$ cat src/rtl/seg_anim_pkg.sv
// Shared types and constants for the scrolling 7-segment animator.
// Segment bit order is a..g on bits 0..6, with 1 meaning lit.
package seg_anim_pkg;

    // Animation controller states
    typedef enum logic [1:0] {
        IDLE  = 2'd0,
        BUILD = 2'd1,
        HOLD  = 2'd2
    } anim_state_t;

    // Segment bit positions inside a character
    typedef enum logic [2:0] {
        SEG_A = 3'd0,
        SEG_B = 3'd1,
        SEG_C = 3'd2,
        SEG_D = 3'd3,
        SEG_E = 3'd4,
        SEG_F = 3'd5,
        SEG_G = 3'd6
    } seg_bit_t;

    localparam int         SEG_COUNT = 7;
    localparam logic [6:0] SEG_BLANK = 7'h00;

    // The reveal ends on the tick that exposes the last segment
    localparam logic [2:0] LAST_STEP = SEG_G;

    // Mask exposing segments a..(a+step); equal to (2 << step) - 1
    function automatic logic [SEG_COUNT-1:0] sweep_mask(input logic [2:0] step);
        logic [SEG_COUNT-1:0] mask;
        mask = SEG_BLANK;
        for (int b = 0; b < SEG_COUNT; b++) begin
            mask[b] = (b <= int'(step));
        end
        return mask;
    endfunction

endpackage

$ cat src/rtl/seg_char_fifo.sv
// Character FIFO for the scroll animator. Power-of-two depth, registered
// occupancy count, combinational head read so the controller can shift
// the popped character into the display on the same tick edge.
// Pushes against a full FIFO are dropped and latch a sticky overflow flag.
module seg_char_fifo #(
    parameter int DEPTH = 8,
    parameter int WIDTH = 7
) (
    input  logic             clk,
    input  logic             rst_n,
    input  logic             push_req,
    input  logic [WIDTH-1:0] push_data,
    input  logic             pop_req,
    output logic [WIDTH-1:0] head_data,
    output logic             full,
    output logic             empty,
    output logic             overflow
);

    localparam int PTR_W = (DEPTH > 1) ? $clog2(DEPTH) : 1;
    localparam int CNT_W = $clog2(DEPTH + 1);
    localparam logic [CNT_W-1:0] CNT_FULL = CNT_W'(DEPTH);

    logic [WIDTH-1:0] mem_reg [DEPTH];
    logic [PTR_W-1:0] wr_ptr_reg;
    logic [PTR_W-1:0] rd_ptr_reg;
    logic [CNT_W-1:0] count_reg;
    logic [CNT_W-1:0] count_next;
    logic             overflow_reg;
    logic             push_ok;
    logic             pop_ok;

    assign full      = (count_reg == CNT_FULL);
    assign empty     = (count_reg == '0);
    assign push_ok   = push_req && !full;
    assign pop_ok    = pop_req && !empty;
    assign head_data = mem_reg[rd_ptr_reg];
    assign overflow  = overflow_reg;

    // Occupancy: simultaneous push and pop leave the count unchanged
    always_comb begin
        count_next = count_reg;
        if (push_ok && !pop_ok) begin
            count_next = count_reg + 1'b1;
        end else if (!push_ok && pop_ok) begin
            count_next = count_reg - 1'b1;
        end
    end

    // Pointers, count and sticky overflow
    always_ff @(posedge clk) begin
        if (!rst_n) begin
            wr_ptr_reg   <= '0;
            rd_ptr_reg   <= '0;
            count_reg    <= '0;
            overflow_reg <= 1'b0;
        end else begin
            if (push_ok) begin
                wr_ptr_reg <= wr_ptr_reg + 1'b1;
            end
            if (pop_ok) begin
                rd_ptr_reg <= rd_ptr_reg + 1'b1;
            end
            count_reg <= count_next;
            if (push_req && full) begin
                overflow_reg <= 1'b1;
            end
        end
    end

    // Storage array; contents need no reset since reads are gated by count
    always_ff @(posedge clk) begin
        if (push_ok) begin
            mem_reg[wr_ptr_reg] <= push_data;
        end
    end

endmodule

$ cat src/rtl/seg_scroll_animator.sv
// Multi-digit scrolling 7-segment animator.
// Characters from the FIFO scroll in at digit 0 on an animation tick; the
// digit registers are scanned onto a shared segment bus with a one-hot
// digit select.
// Build option: define SEG_SCROLL_SWEEP_EN to reveal each new character one
// segment per tick (BUILD state). Without it the character appears whole
// on the pop tick and goes straight to HOLD.
module seg_scroll_animator
    import seg_anim_pkg::*;
#(
    parameter int NUM_DIGITS = 4,
    parameter int FIFO_DEPTH = 8,
    parameter int TICK_DIV   = 200000,
    parameter int HOLD_TICKS = 2,
    parameter int MUX_DIV    = 1000
) (
    input  logic                  clk,
    input  logic                  rst_n,
    input  logic                  ena,
    input  logic                  char_valid,
    input  logic [6:0]            char_data,
    output logic                  char_ready,
    output logic [6:0]            seg_out,
    output logic [NUM_DIGITS-1:0] dig_sel,
    output logic                  busy,
    output logic                  overflow
);

    localparam int TICK_W = $clog2(TICK_DIV);
    localparam int SCAN_W = (MUX_DIV > 1) ? $clog2(MUX_DIV) : 1;
    localparam int IDX_W  = $clog2(NUM_DIGITS);
    localparam int HOLD_W = (HOLD_TICKS > 1) ? $clog2(HOLD_TICKS) : 1;

    localparam logic [TICK_W-1:0]     TICK_LAST    = TICK_W'(TICK_DIV - 1);
    localparam logic [SCAN_W-1:0]     SCAN_LAST    = SCAN_W'(MUX_DIV - 1);
    localparam logic [IDX_W-1:0]      IDX_LAST     = IDX_W'(NUM_DIGITS - 1);
    localparam logic [HOLD_W-1:0]     HOLD_LAST    = HOLD_W'((HOLD_TICKS > 0) ? HOLD_TICKS - 1 : 0);
    localparam logic [NUM_DIGITS-1:0] ONE_HOT_BASE = NUM_DIGITS'(1);

    // FIFO interface
    logic                 fifo_full;
    logic                 fifo_empty;
    logic [SEG_COUNT-1:0] fifo_head;

    // Tick divider
    logic [TICK_W-1:0] tick_cnt_reg;
    logic              tick;

    // Controller
    anim_state_t       state_reg;
    logic [HOLD_W-1:0] hold_cnt_reg;
`ifdef SEG_SCROLL_SWEEP_EN
    logic [SEG_COUNT-1:0] cur_reg;
    logic [2:0]           step_reg;
`endif

    // Digit shift register
    logic [SEG_COUNT-1:0] digit_reg  [NUM_DIGITS];
    logic [SEG_COUNT-1:0] digit_next [NUM_DIGITS];
    logic                 digit_shift;
    logic                 digit0_we;
    logic [SEG_COUNT-1:0] digit0_val;

    // Scan mux
    logic [SCAN_W-1:0]     scan_cnt_reg;
    logic [IDX_W-1:0]      idx_reg;
    logic [SEG_COUNT-1:0]  seg_out_reg;
    logic [NUM_DIGITS-1:0] dig_sel_reg;

    seg_char_fifo #(
        .DEPTH (FIFO_DEPTH),
        .WIDTH (SEG_COUNT)
    ) u_fifo (
        .clk       (clk),
        .rst_n     (rst_n),
        .push_req  (char_valid),
        .push_data (char_data),
        .pop_req   (digit_shift),
        .head_data (fifo_head),
        .full      (fifo_full),
        .empty     (fifo_empty),
        .overflow  (overflow)
    );

    assign char_ready = !fifo_full;
    assign busy       = (state_reg != IDLE) || !fifo_empty;
    assign seg_out    = seg_out_reg;
    assign dig_sel    = dig_sel_reg;

    // One-cycle tick at the last count of each divider period
    assign tick = ena && (tick_cnt_reg == TICK_LAST);

    // A character is popped and the display scrolls on an idle tick
    assign digit_shift = tick && (state_reg == IDLE) && !fifo_empty;

    // Tick divider: counts only while enabled
    always_ff @(posedge clk) begin
        if (!rst_n) begin
            tick_cnt_reg <= '0;
        end else if (ena) begin
            if (tick_cnt_reg == TICK_LAST) begin
                tick_cnt_reg <= '0;
            end else begin
                tick_cnt_reg <= tick_cnt_reg + 1'b1;
            end
        end
    end

    // Animation FSM: pop, optional segment reveal, then hold
    always_ff @(posedge clk) begin
        if (!rst_n) begin
            state_reg    <= IDLE;
            hold_cnt_reg <= '0;
`ifdef SEG_SCROLL_SWEEP_EN
            cur_reg      <= SEG_BLANK;
            step_reg     <= '0;
`endif
        end else if (tick) begin
            case (state_reg)
                IDLE: begin
                    if (!fifo_empty) begin
`ifdef SEG_SCROLL_SWEEP_EN
                        cur_reg   <= fifo_head;
                        step_reg  <= '0;
                        state_reg <= BUILD;
`else
                        hold_cnt_reg <= '0;
                        state_reg    <= (HOLD_TICKS == 0) ? IDLE : HOLD;
`endif
                    end
                end
`ifdef SEG_SCROLL_SWEEP_EN
                BUILD: begin
                    step_reg <= step_reg + 3'd1;
                    if (step_reg == LAST_STEP) begin
                        hold_cnt_reg <= '0;
                        state_reg    <= (HOLD_TICKS == 0) ? IDLE : HOLD;
                    end
                end
`endif
                HOLD: begin
                    if (hold_cnt_reg == HOLD_LAST) begin
                        state_reg <= IDLE;
                    end else begin
                        hold_cnt_reg <= hold_cnt_reg + 1'b1;
                    end
                end
                default: begin
                    state_reg <= IDLE;
                end
            endcase
        end
    end

    // Digit 0 write source: blank on a scroll, then the partial reveal
    always_comb begin
        digit0_we  = digit_shift;
        digit0_val = SEG_BLANK;
`ifdef SEG_SCROLL_SWEEP_EN
        if (tick && (state_reg == BUILD)) begin
            digit0_we  = 1'b1;
            digit0_val = cur_reg & sweep_mask(step_reg);
        end
`else
        digit0_val = fifo_head;
`endif
    end

    // Next value per digit: digit 0 takes new data, others take their neighbour
    genvar gi;
    generate
        for (gi = 0; gi < NUM_DIGITS; gi++) begin : g_digit
            if (gi == 0) begin : g_head
                assign digit_next[gi] = digit0_we ? digit0_val : digit_reg[gi];
            end else begin : g_tail
                assign digit_next[gi] = digit_shift ? digit_reg[gi-1] : digit_reg[gi];
            end
        end
    endgenerate

    // Digit registers; the oldest character falls off the top digit
    always_ff @(posedge clk) begin
        for (int i = 0; i < NUM_DIGITS; i++) begin
            if (!rst_n) begin
                digit_reg[i] <= SEG_BLANK;
            end else begin
                digit_reg[i] <= digit_next[i];
            end
        end
    end

    // Scan divider and digit index
    always_ff @(posedge clk) begin
        if (!rst_n) begin
            scan_cnt_reg <= '0;
            idx_reg      <= '0;
        end else if (ena) begin
            if (scan_cnt_reg == SCAN_LAST) begin
                scan_cnt_reg <= '0;
                idx_reg      <= (idx_reg == IDX_LAST) ? '0 : idx_reg + 1'b1;
            end else begin
                scan_cnt_reg <= scan_cnt_reg + 1'b1;
            end
        end
    end

    // Registered scan outputs; display is dark while frozen
    always_ff @(posedge clk) begin
        if (!rst_n) begin
            seg_out_reg <= SEG_BLANK;
            dig_sel_reg <= '0;
        end else if (ena) begin
            seg_out_reg <= digit_reg[idx_reg];
            dig_sel_reg <= ONE_HOT_BASE << idx_reg;
        end else begin
            seg_out_reg <= SEG_BLANK;
            dig_sel_reg <= '0;
        end
    end

endmodule

$ cat config.mk
export PLATFORM = ihp-sg13g2
export DESIGN_NAME = seg_scroll_animator
export DESIGN_NICKNAME = d
export VERILOG_FILES = /design/src/rtl/seg_anim_pkg.sv /design/src/rtl/seg_char_fifo.sv /design/src/rtl/seg_scroll_animator.sv
export SDC_FILE = /design/constraint.sdc
export NUM_CORES = 1
export LEC_CHECK = 0
export BUFFER_PORTS_ARGS = -buffer_cell sg13g2_buf_2
export CORE_UTILIZATION = 39
export DETAILED_ROUTE_END_ITERATION = 10
export HOLD_SLACK_MARGIN = 0.12
export PLACE_DENSITY = 0.57
export REMOVE_ABC_BUFFERS = 1
export SYNTH_ARGS = -nofsm -noshare
export SYNTH_HDL_FRONTEND = slang
export SYNTH_SLANG_ARGS = --single-unit
$ cat constraint.sdc
create_clock -name clk -period 1.75 [get_ports clk]
set_clock_uncertainty 0.15 [all_clocks]
set_input_delay 0.175 -clock clk [delete_from_list [all_inputs] [get_ports clk]]
set_output_delay 0.175 -clock clk [all_outputs]
set_load 0.03 [all_outputs]
==> results.md, run 1 <==
* Design area at 14900 µm²
* Tcrit/Tclk final at 92.4%
* Peak VDD IR at 8.60 mV
* Vias in the first global route at 4834
* Share of layout cells above drive strength 1 at 11.6%
* Core area at 30500 µm²
* Synth Instances at 570
* Fillers at 1709
* Post-DR vias/cell at 5.49
* Synth area leaders: dfrbpq_1 (57%), mux2_1 (8.7%), mux4_1 (4.4%)
* Die height at 211 µm
* Area leader, netlist: dfrbpq_1
* Hold/Removal Path Class: reg -> reg
* Total CTS buffers at 49
* Crit-path max FO at 5
* Worst-skew pair later-pin latency at 0.37 ns
* Die W at 211 µm
* Clock Sinks at 141
* Worst Path Required at 1.85 ns
* Reg-to-Reg Start: tick_cnt_reg[12]
* Drt total wl at 18400 µm
* Remaining DRCs at 0
* Post-layout min period at 1.62 ns
* DP Cell Count at 726
* Most frequent cells after synthesis: dfrbpq_1 (141), mux2_1 (58), nor2_1 (54)
* Initial Utilization at 39.5%
* Synth Cell Area at 12000 µm²
* Setup violators final at 0
* Hold violation count in the final report at 0
* Rel. slew slack at 73.6%
* # Taps at 0
* Remaining antenna violation count after routing at 0
* GRT Total Usage at 5.79%
* YS warnings at 1
* Iteration count of the initial detailed-routing pass at 4
* Nets at 803
* Layout Cells excl Fill at 803
* H-tree depth at 5
* Max-Cap Viols at 0
* Row count at 46
* Top-count cell post-synth: dfrbpq_1
* Hold path cells at 2
* Power Total at 9.22 mW
* Grt total ovfl at 0
* Max-fanout violation count at 1
* Top-area cell type share of the netlist area at 57.4%
* Arr. time, crit path at 1.71 ns
* Placed instance area at 13100 µm²
* Reg2reg end: u_fifo.count_reg[3]
* Drt wl/cell at 22.9 µm
* Max-slew violations at 0
* Worst Max-Slew Pin Slew at 0.661 ns
* First-pass GRT wire length at 30300 µm
* Area growth syn-to-layout at 23.5%
* R2R Setup Slk at 0.13 ns
* I/O Pins at 25
* Die area at 44400 µm²
* Pwr dens at 621 nW/µm²
* Hold Path Origin: u_fifo.overflow
* Yosys cell types at 35
* Syn Area/Cell at 21.1 µm²
* Antenna cell count at 0
* Type of destination of the critical path: flop
* Number of synthesized register bits at 141
* DP Wirelength at 12800 µm
* CTS tree: built
* Leak pwr at 1070 nW
* Setup CP Type: reg -> reg
* Clock-pin slew on the worst setup and hold paths at 0.03 ns
* WHS Endpoint: u_fifo.overflow
* Post-synth top flop: dfrbpq_1
* Reg2reg path depth at 6
* Largest register FFs at 56
* Highest Clock Rate at 619 MHz
* Crit start category: flop
* Sequential-to-total area share from yosys stat at 57.4%
* Routability cong. at 0.450
* PortBufs at 24
* RSZ-0062 raised after global routing: false
* Starting DRT DRC Count at 209
* CTS Root Cell: buf_8
* Via Count at 4410
* Antenna violations before repair at 0
* Clock Tree Buf Depth at 3
* Largest net degree at the start of global routing at 17
* Status: finished with violations
* Failing checks: max-fanout violations
==> cell families after synthesis <==
logic type,Yosys count,share of synthesized area (%)
xor+xnor,38,4.58
buf+inv,61,5.14
compound gates,74,5.89
flops,141,57.4
other cells,1,0.0603
simple gates,182,13.6
mux,73,13.3
==> through the flow <==
step | util [%] | worst slack [ns] | setup TNS, ns | hold WS, ns
2_1_floorplan | - | -0.438 | -9.70 | 0.114
3_3_place_gp | 42.9 | 0.189 | 0 | 0.123
5_1_grt | 48.8 | 0.0151 | 0 | 0.145
4_1_cts | 48.6 | 0.0654 | 0 | 0.138
6_report | 48.8 | 0.133 | 0 | 0.131
3_5_place_dp | 42.9 | 0.143 | 0 | 0.131
==> placed cells by master, fill, tap and decap left out, types with 2 or more instances in the layout <==
cell           synthesis  final
nor4_1                 6      6
nor2b_1                7      7
dlygate4sd3_1          0     11
or4_1                  3      3
xor2_1                22     22
xnor2_1               16     16
inv_1                 13     26
nor3_1                11     10
a21oi_1               33     33
nand4_1                8      8
and2_1                13     13
mux2_1                58     58
nand3_1               16     16
buf_2                 11     29
a22oi_1               14     14
buf_1                 24     36
or2_1                  2      2
tiehi                  1    141
nor3_2                 4      5
o21ai_1               24     24
dfrbpq_1             141    141
nor2_1                54     54
buf_8                  6     36
nor4_2                 3      3
a21o_1                 2      2
nand2_1               44     44
buf_16                 1     16
mux4_1                14     14
and4_1                 7      7
==> area by class of cell <==
type | instances | area [µm²] | share of cell area, %
Multi-Input combinational cell | 367 | 4510 | 30.3
Clock buffer | 49 | 1500 | 10.1
Timing Repair Buffer | 79 | 775 | 5.21
Tie cell | 141 | 1020 | 6.89
Inverter | 13 | 70.8 | 0.476
Clock inverter | 13 | 70.8 | 0.476
Sequential cell | 141 | 6910 | 46.5
==> power by group <==
part           internal [mW]  switching, mW
combinational          0.285          0.176
sequential              4.77          0.105
clock                   2.73           1.15
total                   7.78           1.44
==> worst max path at each step <==
stage / end / cells after the start / startpoint
2_1_floorplan: u_fifo.count_reg[2] / 5 / tick_cnt_reg[0]
6_report: u_fifo.count_reg[3] / 6 / tick_cnt_reg[12]
3_3_place_gp: digit_reg[3][3] / 6 / tick_cnt_reg[12]
4_1_cts: u_fifo.count_reg[3] / 5 / tick_cnt_reg[12]
5_1_grt: u_fifo.mem_reg[3][0] / 7 / u_fifo.count_reg[0]
3_5_place_dp: u_fifo.mem_reg[3][0] / 7 / u_fifo.count_reg[0]
==> routing by layer <==
layer | track usage, % | routed length [µm] | vias to the layer above
Metal3 | 9.43 | 8180 | 39
Metal2 | 14.2 | 10000 | 1960
Metal4 | 0 | 188 | 0
Metal5 | 0 | 0 | -
Metal1 | - | - | 2411
==> critical path: stages, from the launching register on <==
cell	delay, ns
dfrbpq_1	0.21
nor4_2	0.18
nand3_1	0.19
nor3_2	0.15
a21oi_1	0.10
nor3_1	0.11
dlygate4sd3_1	0.40
==> repair_timing <==
action,4_1_cts,5_1_grt
endpoints found under the setup margin,0,1
setup buffers,0,4
gates resized for setup,0,1
hold buffers,11,0
hold endpoints to repair,92,0
Note: power is estimated with default switching activity, not from simulation.
==> inputs of run 2 (changes only) <==
--- a/config.mk
+++ b/config.mk
@@ -7,6 +7,7 @@
 export LEC_CHECK = 0
 export BUFFER_PORTS_ARGS = -buffer_cell sg13g2_buf_2
 export CORE_UTILIZATION = 39
+export CTS_BUF_LIST = sg13g2_buf_8
 export DETAILED_ROUTE_END_ITERATION = 10
 export HOLD_SLACK_MARGIN = 0.12
 export PLACE_DENSITY = 0.57
==> run 2 against run 1 <==
The run still ends with max-fanout violations unresolved. Highest routed layer unchanged. First-iteration DRC count decreased by 2.9%. Sequential cell count is the same. Combinational power about the same. Die area unchanged. Via count is 0.27% lower. Global-route usage is essentially flat. Critical path type is now in -> reg. Critical path depth rose by 4. Count of clock-buffer cells in the layout unchanged. Cell area decreased by 2.7%. Clock power is 20% lower. Sequential power barely moved.
==> results.md, run 2 (same netlist as run 1, synthesis figures left out) <==
* Status: finished with violations
* Failing checks: max-fanout violations
* Die area at 44400 µm²
* Place WS at 0.143 ns
* Design area at 14500 µm²
* Setup CP Type: in -> reg
* I/O Pins at 25
* Arr. time, crit path at 1.63 ns
* Antenna violations before repair at 0
* CTS tree: built
* Fillers at 1740
* Power Total at 8.44 mW
* Iteration count of the initial detailed-routing pass at 4
* Placed instance area at 13100 µm²
* Hold violation count in the final report at 0
* PortBufs at 24
* Leak pwr at 1080 nW
* Row count at 46
* Reg2reg end: u_fifo.mem_reg[3][0]
* Vias in the first global route at 4816
* Type of destination of the critical path: flop
* Layout Cells excl Fill at 798
* Crit-path max FO at 8
* Post-layout min period at 1.61 ns
* Largest net degree at the start of global routing at 17
* H-tree depth at 5
* Routability cong. at 0.450
* Metal2 Wirelength at 9960 µm
* Remaining DRCs at 0
* Total CTS buffers at 49
* Share of layout cells above drive strength 1 at 11.4%
* Crit start category: primary input
* Max-fanout violation count at 1
* Reg2reg path depth at 7
* Antenna cell count at 0
* Core area at 30500 µm²
* Clock Tree Buf Depth at 3
* Nets at 798
* Area taken by multi-input logic gates at 4500 µm²
* RSZ-0062 raised after global routing: false
* Worst hold slack at 0.131 ns
* Tcrit/Tclk final at 92.2%
* # Taps at 0
* Clock-pin slew on the worst setup and hold paths at 0.03 ns
* Drt total wl at 18300 µm
* Starting DRT DRC Count at 203
* Setup ws final at 0.137 ns
* First-pass GRT wire length at 30100 µm
* Max-slew violations at 0
* Metal3 WL post-DR at 8200 µm
* Rel. slew slack at 73.3%
* CTS Root Cell: buf_8
* Reg area at 6910 µm²
* Clock Sinks at 141
* Die height at 211 µm
* WHS Endpoint: u_fifo.overflow
* DP Cell Count at 726
* Reg-to-Reg Start: u_fifo.count_reg[0]
* Remaining antenna violation count after routing at 0
* Drt wl/cell at 22.9 µm
* Area growth syn-to-layout at 20.1%
* Hold path cells at 2
* Metal4 WL at 152 µm
* Hold/Removal Path Class: reg -> reg
* Post-DR vias/cell at 5.51
* Grt total ovfl at 0
* Worst Path Required at 1.77 ns
* Largest register FFs at 56
* R2R Setup Slk at 0.15 ns
* Die W at 211 µm
* Initial Utilization at 39.5%
* Via Count at 4398
* DP Wirelength at 12800 µm
* Highest-count cells in the layout ignoring fill and taps: dfrbpq_1 (141), tiehi (141), mux2_1 (58)
* GRT Total Usage at 5.76%
* Hold Path Origin: u_fifo.overflow
* Worst Max-Slew Pin Slew at 0.669 ns
* Worst-skew pair later-pin latency at 0.30 ns
* Pwr dens at 584 nW/µm²
* Peak VDD IR at 4.70 mV
* Max-Cap Viols at 0
* Setup violators final at 0
* Highest Clock Rate at 620 MHz
[run 2: routing by layer]
metal | vias up | global-route usage, % | share of wire (%)
Metal5 | - | 0 | 0
Metal4 | 0 | 0 | 0.83
Metal3 | 36 | 9.37 | 45
Metal2 | 1962 | 14.2 | 54
Metal1 | 2400 | - | -
[run 2: critical path: stages]
cell	delay, ns
dlygate4sd3_1	0.34
buf_2	0.10
and4_1	0.17
nand2_2	0.10
nor4_2	0.20
buf_8	0.14
buf_8	0.08
buf_1	0.16
nand2_1	0.09
a21oi_1	0.08
[run 2: worst max-delay path by stage]
stage | endpoint | slack (ns) | from
after global routing | digit_reg[2][1] | 0.01 | tick_cnt_reg[12]
after global placement | digit_reg[3][3] | 0.19 | tick_cnt_reg[12]
after detailed placement | u_fifo.mem_reg[3][0] | 0.14 | u_fifo.count_reg[0]
after CTS | digit_reg[3][3] | 0.12 | ena
final | digit_reg[3][3] | 0.14 | ena
after floorplan | u_fifo.count_reg[2] | -0.44 | tick_cnt_reg[0]
[run 2: layout make-up]
| class | count | area share (%) |
|---|---|---|
| sequential | 141 | 47.8 |
| clock inverter | 13 | 0.490 |
| timing repair buffer | 74 | 5.03 |
| tie | 141 | 7.08 |
| inverter | 13 | 0.490 |
| multi-input combinational | 367 | 31.1 |
| clock buffer | 49 | 8.00 |
[run 2: metrics by stage]
stage / utilization [%] / TNS [ns]
floorplan: - / -9.70
global placement: 42.9 / 0
detailed placement: 42.9 / 0
CTS: 47.4 / 0
global route: 47.4 / 0
finish: 47.4 / 0
[run 2: power by group]
part	internal, mW	total [mW]	switching (mW)
Combinational	0.285	0.463	0.178
Sequential	4.77	4.87	0.106
Clock	2.07	3.11	1.04
Total	7.12	8.44	1.32
[run 2: repair_timing]
| action | CTS | global route |
|---|---|---|
| gates resized for setup | 0 | 0 |
| setup buffers | 0 | 0 |
| hold buffers | 10 | 0 |
| endpoints found under the hold margin | 79 | 0 |
| setup endpoints to repair | 0 | 0 |
==> inputs of run 3 (changes only) <==
--- a/config.mk
+++ b/config.mk
@@ -14,4 +14,5 @@
 export REMOVE_ABC_BUFFERS = 1
 export SYNTH_ARGS = -nofsm -noshare
 export SYNTH_HDL_FRONTEND = slang
+export SYNTH_HIERARCHICAL = 1
 export SYNTH_SLANG_ARGS = --single-unit
==> run 3 against run 2 <==
The flow still finishes with violations (max-fanout violations). Non-clock buffer count grew 7. Synthesized cell count down 4.4%. Clock power is essentially flat. Sequential power fell by 2%. Sequential cell count unchanged. Cell count increased by 0.13%. Fmax decreased by 1.1%. Routed wire length up 5.2%. First-iteration DRC count is 4.4% higher. Hold slack worse by 0.0024 ns. Sequential share of layout area shrank 1.4 points. Total power down 0.82%. Critical endpoint is now u_fifo/count_reg[1]. Highest routed layer unchanged.
==> results.md, run 3 <==
* I/O Pins at 25
* Hold Path Origin: u_fifo/overflow
* DP Cell Count at 724
* Area growth syn-to-layout at 21.8%
* Setup TNS at 0 ns
* Layout Cells excl Fill at 799
* Max-slew violations at 0
* Metal4 WL at 134 µm
* CTS Root Cell: buf_8
* Setup CP Type: reg -> reg
* Initial Utilization at 39.8%
* Syn Area/Cell at 22.4 µm²
* Antenna cell count at 0
* Share of layout cells above drive strength 1 at 14.0%
* Max-Cap Viols at 0
* Status: finished with violations
* YS warnings at 4
* Total CTS buffers at 49
* Failing checks: max-fanout violations
* First-pass GRT wire length at 31400 µm
* DP Wirelength at 13300 µm
* Worst Path Required at 1.76 ns
* Number of synthesized register bits at 141
* Crit-path max FO at 5
* Place WS at -0.0174 ns
* Post-DR vias/cell at 5.51
* Die area at 45000 µm²
* Worst Max-Slew Pin Slew at 0.649 ns
* Synth area leaders: dfrbpq_1 (57%), mux2_1 (12%), mux4_1 (4.4%)
* Synth Cell Area at 12200 µm²
* Clock Sinks at 141
* PortBufs at 24
* Nets at 799
* Largest register FFs at 56
* Post-layout min period at 1.63 ns
* Core area at 30700 µm²
* Pwr dens at 562 nW/µm²
* Rel. slew slack at 74.1%
* Grt total ovfl at 0
* Area leader, netlist: dfrbpq_1
* Setup violators final at 0
* Routability cong. at 0.453
* Iteration count of the initial detailed-routing pass at 4
* Metal2 Wirelength at 10700 µm
* Drt wl/cell at 24.1 µm
* Synth Instances at 545
* Worst hold slack at 0.129 ns
* Crit path launch: tick_cnt_reg[5]
* Antenna violations before repair at 0
* Reg area at 6910 µm²
* Fillers at 1745
* Highest-count cells in the layout ignoring fill and taps: tiehi (141), dfrbpq_1 (138), mux2_1 (80)
* Via Count at 4402
* Crit start category: flop
* Die W at 212 µm
* Max-fanout violation count at 1
* Largest net degree at the start of global routing at 17
* Post-synth top flop: dfrbpq_1
* Peak VDD IR at 6.81 mV
* Hold violation count in the final report at 0
* H-tree depth at 5
* Reg-to-Reg Start: tick_cnt_reg[5]
* Sequential-to-total area share from yosys stat at 56.5%
* Yosys cell types at 37
* Commonest non-fill, non-tap cell in the layout: tiehi
* Top-count cell post-synth: dfrbpq_1
* Power Total at 8.38 mW
* Type of destination of the critical path: flop
* Metal3 WL post-DR at 8460 µm
* GRT Total Usage at 6.02%
* Remaining DRCs at 0
* Tcrit/Tclk final at 93.2%
* Final core utilization at 48.5%
* Starting DRT DRC Count at 212
* CTS tree: built
* Highest Clock Rate at 613 MHz
* Most frequent cells after synthesis: dfrbpq_1 (141), mux2_1 (80), and2_1 (46)
* Die height at 212 µm
* Leak pwr at 1070 nW
* Clock Tree Buf Depth at 3
* Top-area cell type share of the netlist area at 56.5%
* Vias in the first global route at 4872
* Placed instance area at 13500 µm²
* # Taps at 0
* Design area at 14900 µm²
* Drt total wl at 19300 µm
* Worst-skew pair later-pin latency at 0.31 ns
* Remaining antenna violation count after routing at 0
* Arr. time, crit path at 1.64 ns
* Row count at 46
* Area taken by multi-input logic gates at 4910 µm²
* Clock-pin slew on the worst setup and hold paths at 0.03 ns
* Hold/Removal Path Class: reg -> reg
* Setup ws final at 0.119 ns
==> run 3: cell types whose count changed in the layout (fill, tap and decap cells not counted), sizes merged, moves of 9 or more <==
cell	change
nor2	-15
a21oi	-24
and2	+33
nand2b	+9
o21ai	-17
mux2	+36
nand2	-25
==> run 3: report_power, final <==
group	internal, mW	switching [mW]
logic	0.273	0.173
registers	4.70	0.0930
clock network	2.07	1.07
==> run 3: cell type report <==
cell class              instances  share of cell area (%)
flip-flops and latches        141                    46.4
multi-input cells             364                    33.0
clock buffers                  49                    7.76
tie cells                     141                    6.87
repair buffers                 81                    5.12
clock inverters                13                   0.475
inverters                      10                   0.366
==> run 3: critical path, stage by stage, from the launching register on <==
cell and delay [ns]:
dfrbpq_1 0.22, and4_1 0.17, nand4_1 0.11, buf_2 0.12, nor4_2 0.14, buf_2 0.13, nor2b_1 0.06, and2_2 0.12
a21o_1 0.11, a221oi_1 0.15
==> run 3: path summary, 6_finish.rpt <==
| check | endpoint | slack (ns) | cells after the start |
|---|---|---|---|
| worst min-delay path | u_fifo/overflow | 0.13 | 2 |
| worst min register to register | u_fifo/overflow | 0.13 | 2 |
| worst max register to register | u_fifo/count_reg[1] | 0.12 | 9 |
| worst max-delay path | u_fifo/count_reg[1] | 0.12 | 9 |
==> run 3: repair_timing <==
action | CTS | global route
cloned | 0 | 0
setup endpoints to repair | 1 | 10
hold buffers | 10 | 0
pin swaps | 1 | 2
setup buffers | 1 | 2
endpoints found under the hold margin | 70 | 0
resized for setup | 0 | 6
==> run 3: kinds of logic after synthesis <==
logic type / synth area share, %
AO/OA/AOI/OAI: 3.60
multiplexers: 18.7
XOR/XNOR: 3.21
buffers and inverters: 3.28
flip-flops: 56.5
AND/OR/NAND/NOR: 14.6
other: 0.119
==> run 3: per-layer routing <==
metal   GRT usage, %  part of all wire [%]  up-vias
Metal3          9.66                    44       25
Metal1             -                     -     2429
Metal5             0                     0        -
Metal2          15.0                    55     1948
Metal4             0                  0.70        0
